File: config.mk
export PLATFORM = asap7
export DESIGN_NAME = regfile_scoreboard
export DESIGN_NICKNAME = d
export VERILOG_FILES = /design/src/rtl/regfile_scoreboard.sv
export SDC_FILE = /design/constraint.sdc
export NUM_CORES = 2
export LEC_CHECK = 0
export ABC_AREA = 0
export BUFFER_PORTS_ARGS = -buffer_cell BUFx2_ASAP7_75t_R
export CAP_MARGIN = 20
export CORE_MARGIN = 2
export CORE_UTILIZATION = 60
export CORNER = BC
export CTS_CLUSTER_SIZE = 20
export DETAILED_ROUTE_END_ITERATION = 10
export PLACE_DENSITY = 0.79
export REMOVE_ABC_BUFFERS = 1
export SLEW_MARGIN = 20
export SYNTH_ARGS = -nofsm -noshare
export SYNTH_HDL_FRONTEND = slang
export SYNTH_SLANG_ARGS = --single-unit
File: constraint.sdc
# times in ps, capacitances in fF
create_clock -name clk -period 290 [get_ports clk]
set_input_delay 43.5 -clock clk [delete_from_list [all_inputs] [get_ports clk]]
set_output_delay 43.5 -clock clk [all_outputs]
set_load 1 [all_outputs]
File: src/rtl/regfile_scoreboard.sv
// regfile_scoreboard
//   Parametrised register file with two combinational read ports, one write
//   port, write-to-read bypass and a per-register pending-write scoreboard
//   so decode can detect RAW hazards and stall.
//
// Parameters
//   DATA_W  register width
//   ADDR_W  index width (depth = 2**ADDR_W)
//   PEND_W  pending counter width (max in-flight writes = 2**PEND_W-1)
//
// Ports
//   clk, rst_n                    clock, synchronous active-low reset
//   ReadRegister1/2 -> ReadData1/2 combinational reads with bypass
//   Busy1/2                       read register has an outstanding write
//   RegWrite, WriteRegister, WriteData  writeback port
//   IssueValid, IssueRegister     decode issues a write to IssueRegister
//   IssueReady                    issue accepted (counter below maximum)
//   Flush                         clear all pending counters
//
// Compile-time option
//   REGFILE_ZERO_REG_EN  register 0 hardwired to zero, never busy,
//                        issues to it accepted but not counted.

module regfile_scoreboard #(
    parameter int DATA_W = 32,
    parameter int ADDR_W = 5,
    parameter int PEND_W = 2
) (
    input  logic              clk,
    input  logic              rst_n,
    input  logic [ADDR_W-1:0] ReadRegister1,
    input  logic [ADDR_W-1:0] ReadRegister2,
    output logic [DATA_W-1:0] ReadData1,
    output logic [DATA_W-1:0] ReadData2,
    output logic              Busy1,
    output logic              Busy2,
    input  logic              RegWrite,
    input  logic [ADDR_W-1:0] WriteRegister,
    input  logic [DATA_W-1:0] WriteData,
    input  logic              IssueValid,
    input  logic [ADDR_W-1:0] IssueRegister,
    output logic              IssueReady,
    input  logic              Flush
);

`ifdef REGFILE_ZERO_REG_EN
    localparam bit ZERO_REG = 1'b1;
`else
    localparam bit ZERO_REG = 1'b0;
`endif

    localparam int unsigned       DEPTH    = 2 ** ADDR_W;
    localparam logic [PEND_W-1:0] PEND_MAX = '1;
    localparam logic [PEND_W-1:0] PEND_ONE = PEND_W'(1);

    logic [DATA_W-1:0] mem_q  [DEPTH];
    logic [DATA_W-1:0] mem_d  [DEPTH];
    logic [PEND_W-1:0] pend_q [DEPTH];
    logic [PEND_W-1:0] pend_d [DEPTH];

    logic wr_en;
    logic issue_inc;

    function automatic logic is_zero_reg(input logic [ADDR_W-1:0] idx);
        return ZERO_REG && (idx == '0);
    endfunction

    // Bypass is suppressed in reset; reads in reset show stored contents.
    function automatic logic [DATA_W-1:0] read_port(input logic [ADDR_W-1:0] ra);
        if (is_zero_reg(ra))
            return '0;
        else if (rst_n && RegWrite && (WriteRegister == ra))
            return WriteData;
        else
            return mem_q[ra];
    endfunction

    // A register whose last outstanding write is being written back this
    // cycle is not busy: the bypass already supplies the final value.
    function automatic logic busy_port(input logic [ADDR_W-1:0] ra);
        logic last_wb;
        last_wb = (pend_q[ra] == PEND_ONE) && RegWrite && (WriteRegister == ra);
        return rst_n && !is_zero_reg(ra) && (pend_q[ra] != '0) && !last_wb;
    endfunction

    always_comb begin
        ReadData1 = read_port(ReadRegister1);
        ReadData2 = read_port(ReadRegister2);
        Busy1     = busy_port(ReadRegister1);
        Busy2     = busy_port(ReadRegister2);
    end

    always_comb begin
        IssueReady = 1'b0;
        if (rst_n) begin
            if (is_zero_reg(IssueRegister))
                IssueReady = 1'b1;
            else
                IssueReady = (pend_q[IssueRegister] != PEND_MAX);
        end
    end

    assign wr_en     = rst_n && RegWrite && !is_zero_reg(WriteRegister);
    assign issue_inc = rst_n && IssueValid && IssueReady && !Flush &&
                       !is_zero_reg(IssueRegister);

    always_comb begin
        mem_d = mem_q;
        if (wr_en)
            mem_d[WriteRegister] = WriteData;
    end

    always_comb begin
        logic inc;
        logic dec;
        for (int unsigned i = 0; i < DEPTH; i++) begin
            inc = issue_inc && (IssueRegister == ADDR_W'(i));
            dec = RegWrite && (WriteRegister == ADDR_W'(i)) && (pend_q[i] != '0);
            pend_d[i] = pend_q[i];
            if (Flush)
                pend_d[i] = '0;
            else if (inc && !dec)
                pend_d[i] = pend_q[i] + PEND_ONE;
            else if (dec && !inc)
                pend_d[i] = pend_q[i] - PEND_ONE;
        end
    end

    always_ff @(posedge clk) begin
        for (int unsigned i = 0; i < DEPTH; i++) begin
            if (!rst_n) begin
                mem_q[i]  <= '0;
                pend_q[i] <= '0;
            end else begin
                mem_q[i]  <= mem_d[i];
                pend_q[i] <= pend_d[i];
            end
        end
    end

endmodule
File: asap7_excerpts/config.mk
# From asap7/config.mk (excerpt)
# The design's config.mk overrides what is set with ?=.
export DONT_USE_CELLS          = *x1p*_ASAP7* *xp*_ASAP7*
export DONT_USE_CELLS          += SDF* ICG*
export IO_PLACER_H             ?= M4
export IO_PLACER_V             ?= M5
export PLACE_DENSITY ?= 0.60
export MIN_ROUTING_LAYER       ?= M2
export MIN_CLK_ROUTING_LAYER   ?= M4
export MAX_ROUTING_LAYER       ?= M7
File: asap7_excerpts/tech.lef
# From asap7/lef/asap7_tech_1x_201209.lef (excerpt)
LAYER M1
  TYPE ROUTING ;
  DIRECTION VERTICAL ;
  PITCH 0.036 ;
  WIDTH 0.018 ;
END M1
LAYER M2
  TYPE ROUTING ;
  DIRECTION HORIZONTAL ;
  WIDTH 0.018 ;
  PITCH 0.045 0.036 ;
END M2
LAYER M3
  TYPE ROUTING ;
  DIRECTION VERTICAL ;
  PITCH 0.036 ;
  WIDTH 0.018 ;
END M3
LAYER M4
  TYPE ROUTING ;
  DIRECTION HORIZONTAL ;
  PITCH 0.048 ;
  WIDTH 0.024 ;
END M4
LAYER M5
  TYPE ROUTING ;
  DIRECTION VERTICAL ;
  PITCH 0.048 ;
  WIDTH 0.024 ;
END M5
LAYER M6
  TYPE ROUTING ;
  DIRECTION HORIZONTAL ;
  PITCH 0.064 ;
  WIDTH 0.032 ;
END M6
LAYER M7
  TYPE ROUTING ;
  DIRECTION VERTICAL ;
  PITCH 0.064 ;
  WIDTH 0.032 ;
  TYPE ROUTING ;
  DIRECTION VERTICAL ;
END M7
# From asap7/lef/asap7sc7p5t_28_R_1x_220121a.lef (excerpt)
SITE asap7sc7p5t
  CLASS CORE ;
  SIZE 0.054 BY 0.270 ;
END asap7sc7p5t
File: asap7_excerpts/setRC.tcl
# From asap7/setRC.tcl (excerpt)
# kohm/um and fF/um, for estimates until the routed wires are extracted.
set_layer_rc -layer M2 -resistance 4.62311E-02 -capacitance 1.84542E-01
set_layer_rc -layer M3 -resistance 3.63251E-02 -capacitance 1.53955E-01
set_layer_rc -layer M4 -resistance 2.03083E-02 -capacitance 1.89434E-01
set_layer_rc -layer M5 -resistance 1.93005E-02 -capacitance 1.71593E-01
set_layer_rc -layer M6 -resistance 1.18619E-02 -capacitance 1.76146E-01
set_layer_rc -layer M7 -resistance 1.25311E-02 -capacitance 1.47030E-01
set_wire_rc -signal -resistance 3.23151E-02 -capacitance 1.73323E-01
set_wire_rc -clock -resistance 5.13971E-02 -capacitance 1.44549E-01
File: asap7_excerpts/cells.lib
/* An excerpt, not the whole library; the values are those that the flow read. It holds, for a
   selection of cell families, the type with the most total area after synthesis. Some cells of the
   worst setup path after synthesis are included. Delay tables are given for some arcs of that path,
   cut to the rows and columns near its slews and loads. Of an arc's conditions, only those that set
   its delay on the path are kept. All files have the units and conditions of the first. Everything
   else is left out. */
/* asap7/lib/NLDM/asap7sc7p5t_AO_RVT_FF_nldm_211120.lib.gz */
library (asap7sc7p5t_AO_RVT_FF_nldm_211120) {
  delay_model : table_lookup;
  capacitive_load_unit (1,ff);
  leakage_power_unit : "1pW";
  time_unit : "1ps";
  voltage_unit : "1V";
  nom_temperature : 0;
  nom_voltage : 0.77;
  operating_conditions (PVT_0P77V_0C) {
    process : 1;
    temperature : 0;
    voltage : 0.77;
  }
  lu_table_template (delay_template_7x7_x1) {
    variable_1 : input_net_transition;
    variable_2 : total_output_net_capacitance;
  }
  cell (AO32x1_ASAP7_75t_R) {
    area : 0.11664;
    pin (Y) {
      direction : output;
      function : "(A1 * A2 * A3) + (B1 * B2)";
      timing () {
        related_pin : "A3";
        timing_sense : positive_unate;
        timing_type : combinational;
        when : "(A1 * A2 * B1 * !B2)";
        cell_fall (delay_template_7x7_x1) {
          index_1 ("5, 10, 20");
          index_2 ("0.72, 1.44");
          values ( \
            "21.8081, 24.2785", \
            "22.9858, 25.4616", \
            "25.3954, 27.8719" \
          );
        }
      }
    }
    pin (A1) {
      direction : input;
      capacitance : 0.555933;
    }
    pin (A2) {
      direction : input;
      capacitance : 0.469737;
    }
    pin (A3) {
      direction : input;
      capacitance : 0.517448;
    }
    pin (B1) {
      direction : input;
      capacitance : 0.485909;
    }
    pin (B2) {
      direction : input;
      capacitance : 0.443089;
    }
  }
}
/* asap7/lib/NLDM/asap7sc7p5t_INVBUF_RVT_FF_nldm_220122.lib.gz */
library (asap7sc7p5t_INVBUF_RVT_FF_nldm_211120) {
  lu_table_template (delay_template_7x7_x1) {
    variable_1 : input_net_transition;
    variable_2 : total_output_net_capacitance;
  }
  cell (BUFx4f_ASAP7_75t_R) {
    area : 0.11664;
    pin (Y) {
      direction : output;
      function : "A";
      timing () {
        related_pin : "A";
        timing_sense : positive_unate;
        timing_type : combinational;
        cell_fall (delay_template_7x7_x1) {
          index_1 ("5, 10");
          index_2 ("2.88, 5.76, 11.52");
          values ( \
            "12.8191, 15.0062, 18.7808", \
            "14.5053, 16.6978, 20.4654" \
          );
        }
      }
    }
    pin (A) {
      direction : input;
      capacitance : 1.08995;
    }
  }
  cell (INVx3_ASAP7_75t_R) {
    area : 0.0729;
    pin (Y) {
      direction : output;
      function : "!A";
      timing () {
        related_pin : "A";
        timing_sense : negative_unate;
        timing_type : combinational;
        cell_fall (delay_template_7x7_x1) {
          index_1 ("10, 20");
          index_2 ("2.88, 5.76");
          values ( \
            "6.47355, 8.99894", \
            "8.23703, 11.5694" \
          );
        }
      }
    }
    pin (A) {
      direction : input;
      capacitance : 1.95945;
    }
  }
}
/* asap7/lib/NLDM/asap7sc7p5t_OA_RVT_FF_nldm_211120.lib.gz */
library (asap7sc7p5t_OA_RVT_FF_nldm_211120) {
  lu_table_template (delay_template_7x7_x1) {
    variable_1 : input_net_transition;
    variable_2 : total_output_net_capacitance;
  }
  cell (OA211x2_ASAP7_75t_R) {
    area : 0.11664;
    leakage_power () {
      value : 109.87;
    }
    pin (Y) {
      direction : output;
      function : "(A1 * B * C) + (A2 * B * C)";
      timing () {
        related_pin : "C";
        timing_sense : positive_unate;
        timing_type : combinational;
        when : "(A1 * A2 * B)";
        cell_fall (delay_template_7x7_x1) {
          index_1 ("10, 20");
          index_2 ("1.44, 2.88");
          values ( \
            "28.6706, 31.5883", \
            "31.9513, 34.8739" \
          );
        }
      }
    }
    pin (A1) {
      direction : input;
      capacitance : 0.541166;
    }
    pin (A2) {
      direction : input;
      capacitance : 0.570419;
    }
    pin (B) {
      direction : input;
      capacitance : 0.437017;
    }
    pin (C) {
      direction : input;
      capacitance : 0.447261;
    }
  }
}
/* asap7/lib/NLDM/asap7sc7p5t_SIMPLE_RVT_FF_nldm_211120.lib.gz */
library (asap7sc7p5t_SIMPLE_RVT_FF_nldm_250407) {
  lu_table_template (delay_template_7x7) {
    variable_1 : input_net_transition;
    variable_2 : total_output_net_capacitance;
  }
  cell (NAND2x1_ASAP7_75t_R) {
    area : 0.08748;
    cell_leakage_power : 73.0228;
    leakage_power () {
      value : 73.0228;
    }
    pin (Y) {
      direction : output;
      function : "(!A) + (!B)";
    }
    pin (A) {
      direction : input;
      capacitance : 1.07898;
    }
    pin (B) {
      direction : input;
      capacitance : 1.08055;
    }
  }
  cell (OR3x1_ASAP7_75t_R) {
    area : 0.08748;
    pin (Y) {
      direction : output;
      function : "(A) + (B) + (C)";
      timing () {
        related_pin : "B";
        timing_sense : positive_unate;
        timing_type : combinational;
        cell_fall (delay_template_7x7) {
          index_1 ("5, 10");
          index_2 ("0.72, 1.44, 2.88");
          values ( \
            "19.2169, 21.7814, 26.0397", \
            "20.2748, 22.8326, 27.0857" \
          );
        }
      }
    }
    pin (A) {
      direction : input;
      capacitance : 0.653695;
    }
    pin (B) {
      direction : input;
      capacitance : 0.613187;
    }
    pin (C) {
      direction : input;
      capacitance : 0.646268;
    }
  }
}
/* asap7/lib/NLDM/asap7sc7p5t_SEQ_RVT_FF_nldm_220123.lib */
library (asap7sc7p5t_SEQ_RVT_FF_nldm_220123) {
  cell (DFFHQNx1_ASAP7_75t_R) {
    area : 0.2916;
    leakage_power () {
      value : 150.698;
    }
    pin (QN) {
      direction : output;
      function : "IQN";
    }
    pin (CLK) {
      direction : input;
      capacitance : 0.52201;
    }
    pin (D) {
      direction : input;
      capacitance : 0.62135;
    }
    ff (IQN,IQNN) {
      clocked_on : "CLK";
      next_state : "!D";
    }
  }
}
; Cells and area after synthesis, for the excerpt's cell types
[synth_cells_by_type]
columns = lib_cell, n, area_um2
row1 = DFFHQNx1, 1088, 317.261
row2 = OA211x2, 1991, 232.230
row3 = NAND2x1, 1419, 124.134
row4 = OR3x1, 485, 42.428
row5 = AO32x1, 19, 2.216
row6 = BUFx4f, 19, 2.216
row7 = INVx3, 1, 0.073
row8 = types not in the excerpt (32), 3501, 273.973
row9 = all cells, 8523, 994.531

; Slew, load and delay along the worst setup path after synthesis
; OpenSTA, ideal clock, no wires.
[synth_launch]
path_type = input port to output port
port_arrival_ps = 43.5
[synth_path_arcs]
columns = lib_cell, pins, edges, in_slew_ps, output_load_fF, arc_delay_ps
row1 = BUFx3, A to Y, rise to rise, 0.0, 6.53, 15.4
row2 = INVx3, A to Y, rise to fall, 16.1, 3.40, 8.1
row3 = BUFx4f, A to Y, fall to fall, 9.6, 5.77, 16.6
row4 = BUFx2, A to Y, fall to fall, 10.5, 4.53, 19.6
row5 = BUFx2, A to Y, fall to fall, 14.4, 4.91, 21.3
row6 = OA211x2, C to Y, fall to fall, 15.3, 0.61, 28.7
row7 = OR3x1, B to Y, fall to fall, 9.2, 0.51, 19.4
row8 = AO32x1, A3 to Y, fall to fall, 7.6, 0.57, 21.9
row9 = OA211x2, A2 to Y, fall to fall, 8.0, 0.62, 21.5
row10 = OA21x2, A1 to Y, fall to fall, 9.2, 1.00, 17.1
[synth_capture]
arrival_time_ps = 233.0
t_required_ps = 246.5
setup_slack_ps = 13.5

==> results.toml <==
[worst_setup_path]
crit_arrival_ps = 306
worstSetupStartpointType = "register"
reg2reg_slack_ps = 49
worstPathMaxFanout = 3
end_kind = "primary output"
setup.worst_path.class = "register to primary output"
cp.required_ps = 247
r2r_cells = 8

[clocking]
cts_tree = "built"
cts_buffer_depth = 3
numClockSinks = 1088
cts-root-buf = "BUFx8"
clk_pin_slew_ps = 18
cts_buffers = 61
clk_latency_ps = 93
cts_max_level = 2

[sta]
setup_tns_ps = -3178
setup_viol_count_final = 67
final.period_utilization = 1.204
max_freq_mhz = 2865
finalHoldViolations = 0
slew_headroom = -0.06915
skew_ps = 6.401
tightest_slew_ps = 342.1
layout_setup_ws_ps = -59.08
rsz0062_at_grt = "true"
period_needed_ps = 349.1
maxSlewViolCount = 47

[synth]
ys_seq_elements = 1088
synthTopCellsByCount = "OA211x2, NAND2x1, DFFHQNx1"
syn_area_um2 = 994.5
yosysTopAreaCell = "DFFHQNx1"
yosysMostFrequentCell = "OA211x2"
async_flop_share = 0
synth.area.top_cells = "DFFHQNx1, OA211x2, NAND2x1"
yosysTopAreaCellShare = 0.3190
syn_area_per_cell_um2 = 0.1167
yosys_warnings = 1
synth_cells = 8523
synthFlopType = "DFFHQNx1"
yosys.cell_types.count = 39
ys_seq_area_frac = 0.3190

[flow_run]
max_cap_violations = 0

[global_routing]
m3_usage = 0.3669
grt_util_all_layers = 0.1813
grt_pass1_vias = 73399
overflow = 0
grt_pass1_wl_mm = 45.20
grt_use_m4 = 0.06602
grt_max_degree = 182
use_m2 = 0.4044
busiest_layer = "M2"

[placed_design]
hpwl_mm = 20.52
port_buffers = 123
place_ws_ps = -51.91
gp_congestion = 0.6267

[route]
wl_per_cell_um = 3.573
num_vias = 88367
wl_mm = 32.13
drt_iter0_markers = 3255
drt_first_pass_iters = 6
remaining_drc_errors = 0
vias_per_cell = 9.826
drtAntennaViolNets = 0

[min_path]
hold_path_depth = 4
min_path_type = "primary input to register"

[floorplanning]
core-area_um2 = 1645
fp.dieW_um = 44.71
dieArea_um2 = 1999
die_h_um = 44.71
rows = 150
initial_core_util = 0.6047
io_pins = 124

[finish]
drive_above_1_share = 0.3905
fin_nets = 8654
syn2layout_area_growth_pct = 6.641
multi_input_area_um2 = 573.7
finalCoreUtilization = 0.6449
n_antenna_cell = 0
nFillCells = 8473
regArea_um2 = 317.5

[power]
powerDensity_nw_per_um2 = 11570
vdd_drop_max_uv = 7391
power.leakage_uw = 0.7980

[outcome]
status = "finished with violations"
violations = "slew limit, setup timing"
## metal layers
| metal | vias to the layer above | wire (µm) |
|---|---|---|
| M3 | 10275 | 15180 |
| M7 | - | 15 |
| M5 | 54 | 1392 |
| M4 | 1169 | 6624 |
| M1 | 30228 | - |
| M2 | 46631 | 8878 |
| M6 | 10 | 41 |
## cells by family after synthesis
group	Yosys count	share of synthesized area
buffers and inverters	1678	0.1056
AOI/OAI and AO/OA	3198	0.3467
and+or+nand+nor	2531	0.2242
xor gates and xnor gates	28	0.004545
DFF	1088	0.3190
## power by group
part / internal, µW / total, µW / switching [µW]
registers: 5750 / 5800 / 49.9
logic: 1100 / 2350 / 1250
clock network: 2040 / 4120 / 2090
## cell usage in the layout, fill, tap and decap left out, types with 6 or more instances in the layout
cell and count:
AND3x1 267, OR3x1 483, BUFx8 9, OA211x2 1991, OA21x2 88, BUFx3 623, NAND2x2 13, BUFx4f 16
AO22x1 34, INVx1 679, BUFx2 92, AO211x2 8, AND2x2 58, AND3x2 8, AO21x1 1008, BUFx16f 56
XOR2x2 14, AOI21x1 11, XNOR2x2 12, INVx2 6, OR2x2 43, OAI21x1 12, NOR2x1 194, DFFHQNx1 1072
AO221x1 8, AND4x1 22, NAND2x1 1407, DFFHQNx2 16, OR4x1 8, BUFx12f 23, BUFx6f 253, AO32x1 19
## state kept, by name, indices dropped and copies added (netlist names)
signal,cells
mem_q,1024
pend_q,64
## critical path, cell delays in order, from the launching register on
cell and delay, ps:
DFFHQNx1 50, NAND2x1 8, OA211x2 26, OR3x1 19
OA211x2 25, OR3x1 25, OA211x2 29, AO21x1 16
BUFx3 13
## repair_timing
item,in CTS,in global routing
resized for setup,111,40
hold buffers,31,1
endpoints found under the setup margin,67,67
pin swaps,130,83
hold endpoints to repair,182,1
cloned,1,2
setup buffers,136,34
## final cells by class
class	count	area share
inverters	690	0.02872
clock inverters	4	0.0007561
well taps	376	0.01034
repair buffers	999	0.1004
clock buffers	79	0.01948
flip-flops and latches	1088	0.2994
multi-input cells	5757	0.5409
## final timing paths
kind	from	to
setup reg to reg	pend_q[6][0]	pend_q[7][1]
hold reg to reg	pend_q[8][0]	pend_q[8][1]
setup / recovery	mem_q[430]	ReadData1[14]
hold / removal	WriteData[16]	mem_q[272]
## metrics by stage
stage	instance area [µm²]	hold WS (ps)	total power [µW]	instances
4_1_cts	1055	0.03349	12160	8957
3_5_place_dp	1017	44.90	8208	8706
5_1_grt	1061	0.4394	12430	8993
2_1_floorplan	919.8	42.16	7201	7535
3_3_place_gp	1017	43.63	8194	8706
6_report	1061	6.279	12270	8993
(Power assumes the default switching activity.)
